<file path="src/rtl/mem_stage.sv">
// rtl/mem_stage.sv - memory stage: one instruction in flight, variable-latency dmem port, one writeback beat per op
// Optional MEM_ALIGN_CHECK_EN: misaligned LOAD/STORE retires without a dmem request and sets sticky misalign_po.
module mem_stage #(
   parameter int REG_AW = 5,
   parameter int DATA_W = 32
) (
   input  logic              clk_pi,
   input  logic              rst_n_pi,
   input  logic              in_valid_pi,
   output logic              in_ready_po,
   input  logic [5:0]        aluFunc_pi,
   input  logic [DATA_W-1:0] aluResult_pi,
   input  logic [DATA_W-1:0] storeData_pi,
   input  logic [REG_AW-1:0] dest_pi,
   output logic              dmem_req_po,
   output logic              dmem_we_po,
   output logic [DATA_W-1:0] dmem_addr_po,
   output logic [DATA_W-1:0] dmem_wdata_po,
   input  logic              dmem_ack_pi,
   input  logic [DATA_W-1:0] dmem_rdata_pi,
   output logic              wb_valid_po,
   output logic              wb_we_po,
   output logic [REG_AW-1:0] wb_dest_po,
   output logic [DATA_W-1:0] wb_data_po,
   output logic              halt_po,
   output logic              misalign_po
);

   localparam logic [5:0] OP_ADD   = 6'd1;
   localparam logic [5:0] OP_LOAD  = 6'd4;
   localparam logic [5:0] OP_ADDI  = 6'd5;
   localparam logic [5:0] OP_STORE = 6'd6;
   localparam logic [5:0] OP_HALT  = 6'd10;

   typedef enum logic [1:0] {S_IDLE, S_ACCESS, S_HALTED} state_t;

   state_t              state;
   logic                is_load_q;
   logic [REG_AW-1:0]   dest_q;
   logic                accept;
   logic                is_mem;
   logic                misaligned;
   logic [DATA_W-1:0]   addr_aligned;

   // Gated by reset so execute never sees a ready stage while the pipeline is held in reset.
   assign in_ready_po  = rst_n_pi && (state == S_IDLE);
   assign accept       = in_valid_pi && in_ready_po;
   assign is_mem       = (aluFunc_pi == OP_LOAD) || (aluFunc_pi == OP_STORE);
   assign addr_aligned = {aluResult_pi[DATA_W-1:2], 2'b00};

`ifdef MEM_ALIGN_CHECK_EN
   assign misaligned = (aluResult_pi[1:0] != 2'b00);

   always_ff @(posedge clk_pi or negedge rst_n_pi) begin
      if (!rst_n_pi)
         misalign_po <= 1'b0;
      else if (accept && is_mem && misaligned)
         misalign_po <= 1'b1;
   end
`else
   assign misaligned  = 1'b0;
   assign misalign_po = 1'b0;
`endif

   always_ff @(posedge clk_pi or negedge rst_n_pi) begin
      if (!rst_n_pi) begin
         state         <= S_IDLE;
         dmem_req_po   <= 1'b0;
         dmem_we_po    <= 1'b0;
         dmem_addr_po  <= '0;
         dmem_wdata_po <= '0;
         wb_valid_po   <= 1'b0;
         wb_we_po      <= 1'b0;
         wb_dest_po    <= '0;
         wb_data_po    <= '0;
         halt_po       <= 1'b0;
         is_load_q     <= 1'b0;
         dest_q        <= '0;
      end else begin
         wb_valid_po <= 1'b0;
         wb_we_po    <= 1'b0;
         case (state)
            S_IDLE: begin
               if (accept) begin
                  if (is_mem && !misaligned) begin
                     state         <= S_ACCESS;
                     dmem_req_po   <= 1'b1;
                     dmem_we_po    <= (aluFunc_pi == OP_STORE);
                     dmem_addr_po  <= addr_aligned;
                     dmem_wdata_po <= storeData_pi;
                     is_load_q     <= (aluFunc_pi == OP_LOAD);
                     dest_q        <= dest_pi;
                  end else begin
                     // Non-memory ops and trapped misaligned accesses retire straight from IDLE.
                     wb_valid_po <= 1'b1;
                     wb_dest_po  <= dest_pi;
                     wb_data_po  <= aluResult_pi;
                     wb_we_po    <= ((aluFunc_pi == OP_ADD) || (aluFunc_pi == OP_ADDI)) && (dest_pi != '0);
                     if (aluFunc_pi == OP_HALT) begin
                        halt_po <= 1'b1;
                        state   <= S_HALTED;
                     end
                  end
               end
            end
            S_ACCESS: begin
               if (dmem_ack_pi) begin
                  state       <= S_IDLE;
                  dmem_req_po <= 1'b0;
                  wb_valid_po <= 1'b1;
                  wb_dest_po  <= dest_q;
                  wb_data_po  <= is_load_q ? dmem_rdata_pi : dmem_addr_po;
                  wb_we_po    <= is_load_q && (dest_q != '0);
               end
            end
            default: ;
         endcase
      end
   end

endmodule
</file>
<file path="config.mk">
export PLATFORM = ihp-sg13g2
export DESIGN_NAME = mem_stage
export DESIGN_NICKNAME = d
export VERILOG_FILES = /design/src/rtl/mem_stage.sv
export SDC_FILE = /design/constraint.sdc
export NUM_CORES = 1
export LEC_CHECK = 0
export BUFFER_PORTS_ARGS = -buffer_cell sg13g2_buf_2
export CORE_MARGIN = 20
export CORE_UTILIZATION = 45
export DETAILED_ROUTE_END_ITERATION = 12
export PLACE_DENSITY = 0.75
export RECOVER_POWER = 25
export SLEW_MARGIN = 5
export SYNTH_ARGS = -nofsm -noshare
export SYNTH_HDL_FRONTEND = slang
export SYNTH_SLANG_ARGS = --single-unit
</file>
<file path="constraint.sdc">
create_clock -name clk_pi -period 1 [get_ports clk_pi]
set_input_delay 0.1 -clock clk_pi [delete_from_list [all_inputs] [get_ports clk_pi]]
set_output_delay 0.1 -clock clk_pi [all_outputs]
set_load 0.03 [all_outputs]
</file>
# Word level (Yosys, flattened, before mapping)
# Index checks and enable logic that the tools add are counted.
[word_totals] ff_bits=112 input_bits=111 out_inout_bits=108 wordCells=65
[classes] n_eq_ne=11 mux=26 n_bitwise=1 reduce_logical=15
[op_table] op="$mux 32" count=4
[op_table] op="$pmux 32 s2" count=1
[op_table] op="$eq 6x3->1 const B" count=3
[op_table] op="$reduce_and 4->1" count=4
[op_table] op="$mux 5" count=3
[op_table] op="$pmux 5 s2" count=1
[op_table] op="$reduce_bool 5->1" count=2
[op_table] op="$mux 1" count=9
[op_table] op="$mux 2" count=4
[op_table] op="$ne 2x2->1 const B" count=4
[op_table] op="$eq 6x1->1 const B" count=1
[op_table] op="$eq 6x4->1 const B" count=1
[op_table] op="$pmux 1 s2" count=3
[op_table] op="$logic_and 1x1->1" count=4
[op_table] op="$pmux 2 s2" count=1
[op_table] op="$ne 3x2->1 const B" count=1
[op_table] op="$reduce_and 3->1" count=1
[op_table] op="$eq 2x1->1 const B" count=1
[op_table] op="$logic_not 2->1" count=1
[op_table] op="$logic_or 1x1->1" count=2
[op_table] op="$reduce_bool 2->1" count=1
[op_table] op="$not 1->1" count=1

# Longest topological paths before layout
# Gate-level depths: netlist of run 1.
[depth] ltp_word=6 ltp_mapped=8

# Worst setup path before layout of run 1
# Ideal clock, no wire load.
[synth_path] path_type="register -> register" start="register state[0]" end="register wb_data_po[0]" setup_ns=0.119 arrival_time_ns=0.941 required_ns=0.881 slack_ns=-0.060 path_stages_with_launch=9 period_less_slack_ns=1.060 path_cell_list="dfrbpq_1 > nor2b_2 > buf_8 > a22oi_1 > a21o_1 > buf_4 > buf_16 > buf_16 > mux2_1"
[synth_via] elab_chain_len=5 word_cells_on_any_way=10 cone_classes="4 x eq/ne; 1 x mux; 5 x reduce/logical"
[synth_lines] element="start: declaration" line_no="37" text="state_t state;"
[synth_lines] element="start signal: assignment" line_no="67" text="state <= S_IDLE;"
[synth_lines] element="start signal: assignment" line_no="86" text="state <= S_ACCESS;"
[synth_lines] element="start signal: assignment" line_no="101" text="state <= S_HALTED;"
[synth_lines] element="$logic_not 2->1" line_no="46, 82"
[synth_lines] element="$logic_and 1x1->1" line_no="46" text="assign in_ready_po = rst_n_pi && (state == S_IDLE);"
[synth_lines] element="$logic_and 1x1->1" line_no="47" text="assign accept = in_valid_pi && in_ready_po;"
[synth_lines] element="$ne 2x2->1 (no source line)"
[synth_lines] element="$reduce_and 4->1 (no source line)"
[synth_lines] element="end signal: assignment" line_no="97" text="wb_data_po <= aluResult_pi;"
[synth_lines] element="end signal: assignment" line_no="112" text="wb_data_po <= is_load_q ? dmem_rdata_pi : dmem_addr_po;"
[synth_lines] element="end: declaration" line_no="24" text="output logic [DATA_W-1:0] wb_data_po,"
# Several ways; a longest one is shown, not always the timed one.
# A chain may end at the register's enable or synchronous reset.

# Worst setup path in the final report of run 1
[layout_path] start="register state[0]" end="register wb_data_po[29]"
# Same word-level chain as after synthesis.

==> impl_metrics.env, run 1 <==
export IMPL_clock_latency_ps=310
export IMPL_dr_wl_metal4_um=480
export IMPL_fillers=822
export IMPL_hold_viol_final=0
export IMPL_io_pins=219
export IMPL_pwr_density_cell_nw_per_um2=975.2
export IMPL_wl_per_cell_um=30.81
export IMPL_num_antenna_cells=0
export IMPL_synthDistinctLibCells=23
export IMPL_ir_worst_vdd_mv=13.06
export IMPL_drc=0
export IMPL_io_buffers=215
export IMPL_firstDrtPassIters=4
export IMPL_finalPower_uw=13760
export IMPL_synth_area_per_cell_um2=22.48
export IMPL_numCtsBuffers=17
export IMPL_wl_metal3_mm=10.84
export IMPL_mostFrequentLayoutCell="buf_2"
export IMPL_crit_fanout=8
export IMPL_final_cell_mix="227 x buf_2, 111 x mux2_1, 110 x dfrbpq_1"
export IMPL_grt_pass1_wl_mm=34.68
export IMPL_grt_max_degree=17
export IMPL_drive_above_1_share=0.3568
export IMPL_fin_util=0.7051
export IMPL_fp_row_count=37
export IMPL_synth_flop_cell="dfrbpq_1"
export IMPL_numPlacedInstances=676
export IMPL_fin_nets=880
export IMPL_critical_path_arrival_ps=1240
export IMPL_yosys_warnings=1
export IMPL_status="finished, violations left"
export IMPL_synth_top_cell_area_share=0.5924
export IMPL_grt_overflow=0
export IMPL_detail_route_iter0_violations=216
export IMPL_start_util=0.4630
export IMPL_final_setup_worst_slack_ps=-61.99
export IMPL_synthMuxAreaShare=0.2174
export IMPL_fin_setup_tns_ps=-2715
export IMPL_tightestPinTransition_ps=247.1
export IMPL_drv_fanout=1
export IMPL_cts_max_level=4
export IMPL_cts_clk_slew_worst_paths_ps=30
export IMPL_synth_comb_area_leader="multiplexers"
export IMPL_grt_usage=0.09288
export IMPL_grt_pass1_vias=4708
export IMPL_place_hpwl_mm=18.05
export IMPL_fmax_ghz=0.9416
export IMPL_layout_min_cycle_time_ps=1062
export IMPL_grt_setup_unrepaired="true"
export IMPL_clock_skew_ps=14.80
export IMPL_setup_viol=100
export IMPL_tap_cells=0
export IMPL_hold_path_class="input pin to flop"
export IMPL_stdcell_count=782
export IMPL_syn_cell_area_um2=9263
export IMPL_maxCapViolCount=0
export IMPL_drtAntennaViolNets=0
export IMPL_place_gp_congestion=0.6080
export IMPL_synth_xor_area_frac=0
export IMPL_yosysTopAreaCell="dfrbpq_1"
export IMPL_period_share=1.062
export IMPL_core_area_um2=20010
export IMPL_cellLeakagePower_uw=0.5210
export IMPL_synth_compound_area_frac=0.06914
export IMPL_cts_root_buf="buf_8"
export IMPL_final_max_slew_viol_count=0
export IMPL_slew_headroom=0.9015
export IMPL_netlist_top_cells_area="dfrbpq_1 59%, mux2_1 22%, a21oi_1 5.9%, nor2b_1 3.2%, nor2_1 2.5%"
export IMPL_cp_end_kind="flop"
export IMPL_synth_seq_cells=112
export IMPL_crit_type="flop to flop"
export IMPL_violations="max-fanout violations, negative setup slack"
export IMPL_die_h_um=183.5
export IMPL_die_x_um=183.5
export IMPL_yosysSeqAreaShare=0.5924
export IMPL_cp_start_kind="flop"
export IMPL_vias=4338
export IMPL_wl_metal2_mm=12.77
export IMPL_cts_num_sinks=112
export IMPL_postSynthCellCount=412
export IMPL_crit_required_ps=1180
export IMPL_antenna_found_initial=0
export IMPL_synth_simple_area_share=0.07581
export IMPL_wl_mm=24.10
export IMPL_syn2layout_area_growth_pct=52.28
export IMPL_tritoncts="done"
export IMPL_die_area_um2=33660
export IMPL_avgViaCountPerCell=5.547
export IMPL_cts_buffer_depth=2
[synth_stat cells, types with 3 or more instances]
master,number
and2_1,4
o21ai_1,4
dfrbpq_1,112
buf_1,17
nand3_1,3
nor2b_1,33
inv_1,5
a21o_1,3
mux2_1,111
buf_16,3
nor2_1,32
buf_2,8
a21oi_1,60
[stage by stage]
step	setup slack, ps	area [um^2]	hold slack (ps)
after floorplan	-43.29	9279	180.0
after global placement	-79.37	11780	270.7
after detailed placement	-104.1	11780	271.9
after CTS	-23.41	13560	0.2622
after global routing	-134.9	14110	5.589
final	-61.99	14110	16.38
[critical path, stage by stage (launching register included)]
cell and delay (ps):
dfrbpq_2 200, nor2b_2 160, a22oi_1 90, a21o_1 160, buf_8 110, buf_16 80, mux2_1 130
[kinds of logic (layout without fill, tap and decap cells)]
kind of cell | Yosys count | after routing
and+or+nand+nor | 83 | 83
muxes | 111 | 111
other | 1 | 3
AOI/OAI and AO/OA | 69 | 69
buffers and inverters | 36 | 404
DFF | 112 | 112
[timing repair]
action	CTS	global route
resized for setup	9	27
hold endpoints to repair	52	10
setup buffers	4	9
endpoints found under the setup margin	98	104
hold buffers	52	10
pin swaps	1	4
[where the power goes]
group	total, uW	internal, uW	switching [uW]
clock network	3880	2570	1310
logic	2590	1220	1370
registers	7290	6990	300
total	13800	10800	2980
[layer usage]
metal   track usage  part of all wire  vias up
Metal1            -                 -     2247
Metal2       0.2276              0.53     2023
Metal3       0.1500              0.45       68
Metal4     0.003083             0.020        0
Metal5            0                 0        -
[sequential cells by signal, indices dropped and copies added (netlist names)]
signal,cells
wb_valid_po,1
wb_we_po,1
dest_q,5
wb_data_po,32
is_load_q,1
dmem_addr_po,30
dmem_wdata_po,32
dmem_we_po,1
wb_dest_po,5
dmem_req_po,1
halt_po,1
state,2
[worst paths after layout]
| check | to | from | slack [ps] | cells after the start |
|---|---|---|---|---|
| setup reg to reg | wb_data_po[29] | state[0] | -60 | 6 |
| max in group asynchronous | dmem_wdata_po[24] | rst_n_pi | 220 | 4 |
| hold reg to reg | halt_po | halt_po | 290 | 1 |
| setup / recovery | wb_data_po[29] | state[0] | -60 | 6 |
| hold / removal | dmem_addr_po[2] | aluResult_pi[2] | 20 | 2 |
| min in group asynchronous | wb_valid_po | rst_n_pi | 340 | 3 |
[area by class of cell]
type	instances	area, um^2	area share
clock buffers	32	858.2	0.06084
inverters	5	27.22	0.001930
multi-input cells	263	3366	0.2386
flip-flops and latches	112	5490	0.3892
tie cells	3	21.77	0.001544
repair buffers	367	4342	0.3078
Power figures use the tool's default switching activity.
==> run 2, diff against run 1 <==
--- a/config.mk
+++ b/config.mk
@@ -7,10 +7,11 @@
 export LEC_CHECK = 0
 export BUFFER_PORTS_ARGS = -buffer_cell sg13g2_buf_2
 export CORE_MARGIN = 20
-export CORE_UTILIZATION = 45
+export CORE_UTILIZATION = 25
 export DETAILED_ROUTE_END_ITERATION = 12
-export PLACE_DENSITY = 0.75
+export PLACE_DENSITY = 0.5
 export RECOVER_POWER = 25
+export SKIP_LAST_GASP = 1
 export SLEW_MARGIN = 5
 export SYNTH_ARGS = -nofsm -noshare
 export SYNTH_HDL_FRONTEND = slang
==> run 2 against run 1 <==
  * The run still ends with max-fanout violations, negative setup slack unresolved
  * Via count decreased by 2.1%
  * Clock skew decreased by 12 ps
  * Sequential share of layout area decreased by 1.3 points
  * Die area increased by 61%
  * Worst setup slack got worse by 13 ps
  * Register-to-register slack about the same
  * Power increased by 0.28%
  * Maximum frequency decreased by 1.2%
  * Worst hold slack improved by 2.9 ps
  * Final cell count increased by 1.9%
  * Largest power group unchanged
==> impl_metrics.env, run 2 (synthesis results as in run 1) <==
export IMPL_final_setup_worst_slack_ps=-75.22
export IMPL_place_hpwl_mm=19.67
export IMPL_cts_buffer_depth=2
export IMPL_slew_headroom=0.8849
export IMPL_worstHoldPathCells=2
export IMPL_cts_clk_slew_worst_paths_ps=30
export IMPL_num_antenna_cells=0
export IMPL_grt_pass1_vias=4699
export IMPL_tritoncts="done"
export IMPL_wl_metal3_mm=11.32
export IMPL_period_share=1.075
export IMPL_layout_min_cycle_time_ps=1075
export IMPL_ir_worst_vdd_mv=13.40
export IMPL_min_from="dest_pi[1]"
export IMPL_violations="max-fanout violations, negative setup slack"
export IMPL_firstDrtPassIters=4
export IMPL_grt_max_degree=17
export IMPL_final_max_slew_viol_count=0
export IMPL_final_cell_mix="223 x buf_2, 111 x mux2_1, 110 x dfrbpq_1"
export IMPL_hold_viol_final=0
export IMPL_cellLeakagePower_uw=1.500
export IMPL_fp_row_count=50
export IMPL_reg_top3="dmem_wdata_po x32, wb_data_po x32, dmem_addr_po x30"
export IMPL_avgViaCountPerCell=5.331
export IMPL_tap_cells=0
export IMPL_syn2layout_area_growth_pct=57.49
export IMPL_antenna_found_initial=0
export IMPL_cts_num_sinks=112
export IMPL_clock_skew_ps=2.761
export IMPL_place_gp_congestion=0.5910
export IMPL_cts_root_buf="buf_8"
export IMPL_fin_util=0.4020
export IMPL_reg2reg_to="dmem_wdata_po[13]"
export IMPL_status="finished, violations left"
export IMPL_cp_start_kind="flop"
export IMPL_drtAntennaViolNets=0
export IMPL_drv_fanout=1
export IMPL_tightestPinTransition_ps=288.7
export IMPL_postPlaceCellArea_um2=11850
export IMPL_setup_viol=104
export IMPL_drc=0
export IMPL_die_h_um=232.5
export IMPL_wl_mm=24.72
export IMPL_wl_per_cell_um=31.02
export IMPL_r2r_setup_slack_ps=-80
export IMPL_crit_type="flop to flop"
export IMPL_cp_end_kind="flop"
export IMPL_crit_fanout=8
export IMPL_mostFrequentLayoutCell="buf_2"
export IMPL_min_to="dest_q[1]"
export IMPL_clock_latency_ps=300
export IMPL_start_util=0.2553
export IMPL_maxCapViolCount=0
export IMPL_fin_nets=895
export IMPL_grt_pass1_wl_mm=36.27
export IMPL_die_x_um=232.5
export IMPL_finalPower_uw=13790
export IMPL_r2r_start="state[1]"
export IMPL_detail_route_iter0_violations=223
export IMPL_dr_wl_metal4_um=304
export IMPL_fin_setup_tns_ps=-5553
export IMPL_core_area_um2=36290
export IMPL_wl_metal2_mm=13.10
export IMPL_stdcell_area_um2=14590
export IMPL_io_buffers=215
export IMPL_die_area_um2=54050
export IMPL_drive_above_1_share=0.3626
export IMPL_critical_path_arrival_ps=1260
export IMPL_vias=4249
export IMPL_reg2reg_depth=8
export IMPL_numCtsBuffers=17
export IMPL_cts_max_level=4
export IMPL_hold_path_class="input pin to flop"
export IMPL_grt_setup_unrepaired="true"
export IMPL_grt_usage=0.06022
export IMPL_io_pins=219
export IMPL_crit_required_ps=1180
export IMPL_fmax_ghz=0.9300
export IMPL_pwr_density_cell_nw_per_um2=945.6
export IMPL_grt_overflow=0
[run 2: critical path, stage by stage, from the launching register on]
cell and delay, ps:
dfrbpq_2 190, buf_1 70, nor2_2 80, and2_2 130, nand2_2 70, buf_8 100
buf_16 100, buf_16 80, mux2_1 130
[run 2: area by class of cell]
| type | instances | area (um^2) |
|---|---|---|
| Sequential cell | 112 | 5490 |
| Timing Repair Buffer | 382 | 4815 |
| Clock buffer | 32 | 858.2 |
| Multi-Input combinational cell | 263 | 3375 |
| Fill cell | 2165 | 21700 |
| Inverter | 5 | 27.22 |
| Tie cell | 3 | 21.77 |
[run 2: timing repair]
item / in CTS / in global routing
hold buffers: 62 / 2
hold endpoints to repair: 63 / 2
pin swaps: 0 / 4
setup endpoints to repair: 102 / 110
setup buffers: 14 / 8
gates resized for setup: 36 / 24
[run 2: how the worst max path moves through the flow]
stage | from | endpoint | slack (ps) | depth (start not counted)
4_1_cts | state[0] | wb_data_po[25] | -50 | 6
5_1_grt | state[1] | dmem_wdata_po[14] | -170 | 8
2_1_floorplan | state[0] | wb_data_po[0] | -40 | 8
3_3_place_gp | aluFunc_pi[4] | dmem_wdata_po[12] | -150 | 7
6_report | state[1] | dmem_wdata_po[13] | -80 | 8
3_5_place_dp | aluFunc_pi[4] | dmem_wdata_po[14] | -190 | 7
[run 2: per-layer routing]
layer / GRT usage / share of wire
Metal5: 0 / 0
Metal4: 0 / 0.012
Metal3: 0.1001 / 0.46
Metal2: 0.1455 / 0.53
[run 2: stage by stage]
step	std cells	hold slack, ps	setup WS, ps
3_5_place_dp	682	277.8	-186.5
6_report	797	19.25	-75.22
5_1_grt	797	0.6179	-168.0
4_1_cts	790	1.819	-52.45
3_3_place_gp	681	274.7	-149.6
2_1_floorplan	414	180.0	-43.29
[run 2: where the power goes]
part | internal (uW) | switching [uW] | total (uW)
clock network | 2560 | 1340 | 3910
registers | 6990 | 281 | 7270
logic | 1260 | 1360 | 2620
total | 10800 | 2980 | 13800
==> run 3, diff against run 2 <==
--- a/config.mk
+++ b/config.mk
@@ -11,8 +11,8 @@
 export DETAILED_ROUTE_END_ITERATION = 12
 export PLACE_DENSITY = 0.5
 export RECOVER_POWER = 25
+export SKIP_CTS_REPAIR_TIMING = 1
 export SKIP_LAST_GASP = 1
-export SLEW_MARGIN = 5
 export SYNTH_ARGS = -nofsm -noshare
 export SYNTH_HDL_FRONTEND = slang
 export SYNTH_SLANG_ARGS = --single-unit
==> run 3 against run 2 <==
  * The run still ends with max-fanout violations, negative setup slack unresolved
  * Clock skew up 0.62 ps
  * Critical endpoint is now wb_data_po[31]
  * Clock power barely moved
  * Worst hold slack got worse by 3.8 ps
  * Global-route usage is 0.20 points lower
  * Combinational power is essentially flat
  * Non-clock buffer count is 5 lower
  * Largest power group unchanged
  * Die area unchanged
==> impl_metrics.env, run 3 (synthesis results as in run 1) <==
export IMPL_status="finished, violations left"
export IMPL_violations="max-fanout violations, negative setup slack"
export IMPL_grt_pass1_wl_mm=34.55
export IMPL_combPwrFrac=0.189
export IMPL_seqPwrFrac=0.527
export IMPL_p_switching_uw=2986
export IMPL_critical_path_arrival_ps=1230
export IMPL_crit_required_ps=1180
export IMPL_internal_power_uw=10800
export IMPL_die_area_um2=54050
export IMPL_cp_end_kind="flop"
export IMPL_grt_setup_unrepaired="true"
export IMPL_final_setup_worst_slack_ps=-50.44
export IMPL_cts_max_level=4
export IMPL_start_util=0.2553
export IMPL_hold_path_class="input pin to flop"
export IMPL_cts_clk_slew_worst_paths_ps=30
export IMPL_numPlacedInstances=682
export IMPL_core_area_um2=36290
export IMPL_startpoint="state[0]"
export IMPL_stdcell_area_um2=14520
export IMPL_multi_input_area_um2=3373
export IMPL_cts_num_sinks=112
export IMPL_cellLeakagePower_uw=1.502
export IMPL_layout_min_cycle_time_ps=1050
export IMPL_io_buffers=215
export IMPL_io_pins=219
export IMPL_place_gp_congestion=0.5910
export IMPL_maxCapViolCount=0
export IMPL_wl_per_cell_um=31.08
export IMPL_grt_overflow=0
export IMPL_place_hpwl_mm=19.67
export IMPL_tightestPinTransition_ps=280.8
export IMPL_cts_buffer_depth=2
export IMPL_r2r_start="state[0]"
export IMPL_num_antenna_cells=0
export IMPL_final_max_slew_viol_count=0
export IMPL_ir_worst_vdd_mv=13.36
export IMPL_fin_util=0.4000
export IMPL_hold_viol_final=0
export IMPL_worstHoldPathCells=2
export IMPL_numCtsBuffers=17
export IMPL_crit_type="flop to flop"
export IMPL_fillers=2172
export IMPL_final_cell_mix="225 x buf_2, 111 x mux2_1, 110 x dfrbpq_1"
export IMPL_pwr_density_cell_nw_per_um2=949.7
export IMPL_clock_latency_ps=300
export IMPL_antenna_found_initial=0
export IMPL_postPlaceCellArea_um2=11850
export IMPL_clkPwrFrac=0.284
export IMPL_drive_above_1_share=0.3649
export IMPL_register_area_um2=5490
export IMPL_grt_usage=0.05819
export IMPL_endpoint="wb_data_po[31]"
export IMPL_detail_route_iter0_violations=195
export IMPL_tap_cells=0
export IMPL_clock_skew_ps=3.378
export IMPL_wl_mm=24.62
export IMPL_grt_max_degree=17
export IMPL_fin_nets=890
export IMPL_syn2layout_area_growth_pct=56.71
export IMPL_vias=4207
export IMPL_drc=0
export IMPL_crit_fanout=6
export IMPL_fp_row_count=50
export IMPL_cts_root_buf="buf_8"
export IMPL_fmax_ghz=0.9520
export IMPL_die_h_um=232.5
export IMPL_slew_headroom=0.8880
export IMPL_reg2reg_to="wb_data_po[31]"
export IMPL_stdcell_count=792
export IMPL_grt_pass1_vias=4397
export IMPL_die_x_um=232.5
export IMPL_setup_viol=88
export IMPL_avgViaCountPerCell=5.312
export IMPL_mostFrequentLayoutCell="buf_2"
export IMPL_drv_fanout=1
export IMPL_tritoncts="done"
export IMPL_reg2reg_depth=6
export IMPL_reg_top3="dmem_wdata_po x32, wb_data_po x32, dmem_addr_po x30"
export IMPL_r2r_setup_slack_ps=-50
export IMPL_drtAntennaViolNets=0
export IMPL_period_share=1.050
export IMPL_firstDrtPassIters=4
export IMPL_cp_start_kind="flop"
export IMPL_p_sw_frac=0.2166
## run 3: cell count changes in the layout (fill, tap and decap cells not counted), sizes merged
cell	before	now
buf	350	346
dlygate4sd3	64	63
## run 3: area by class of cell
type / instances / share of cell area
Clock buffer: 32 / 0.05912
Inverter: 5 / 0.001875
Multi-Input combinational cell: 263 / 0.2324
Sequential cell: 112 / 0.3782
Tie cell: 3 / 0.001500
Timing Repair Buffer: 377 / 0.3269
## run 3: worst min-delay path by stage
| stage | slack (ps) | end | from |
|---|---|---|---|
| after floorplan | 180 | dmem_req_po | dmem_ack_pi |
| after CTS | -50 | dmem_req_po | dmem_ack_pi |
| after global routing | 3 | dest_q[2] | dest_pi[2] |
| final | 20 | dest_q[4] | dest_pi[4] |
| after global placement | 270 | halt_po | halt_po |
| after detailed placement | 280 | dmem_req_po | dmem_ack_pi |
## run 3: power by group through the flow
stage	combinational, uW	sequential [uW]	clock [uW]
finish	2600	7270	3910
global route	2790	7340	4190
CTS	2430	7280	4020
detailed placement	2430	7330	0
global placement	2410	7330	0
floorplan	737	7890	0
## run 3: layer usage
metal	vias to the layer above	share of wire	wire, um	GRT usage
Metal1	2271	-	-	-
Metal2	1894	0.53	12990	0.1364
Metal3	42	0.46	11350	0.09962
Metal4	0	0.011	274	0.0004827
Metal5	-	0	0	0
## run 3: metrics by stage
stage	TNS, ps	hold WS (ps)	setup slack [ps]	total power [uW]
3_5_place_dp	-14950	277.8	-186.5	9759
6_report	-2086	15.45	-50.44	13780
2_1_floorplan	-1109	180.0	-43.29	8627
3_3_place_gp	-12740	274.7	-149.6	9732
4_1_cts	-10320	-49.77	-160.3	13740
5_1_grt	-10420	3.054	-134.9	14330
## run 3: worst max-delay path, cell delays in order (launching register included)
cell,delay [ps]
dfrbpq_2,200
nor2b_2,140
a22oi_1,90
a21o_2,170
buf_8,100
buf_16,80
mux2_1,130
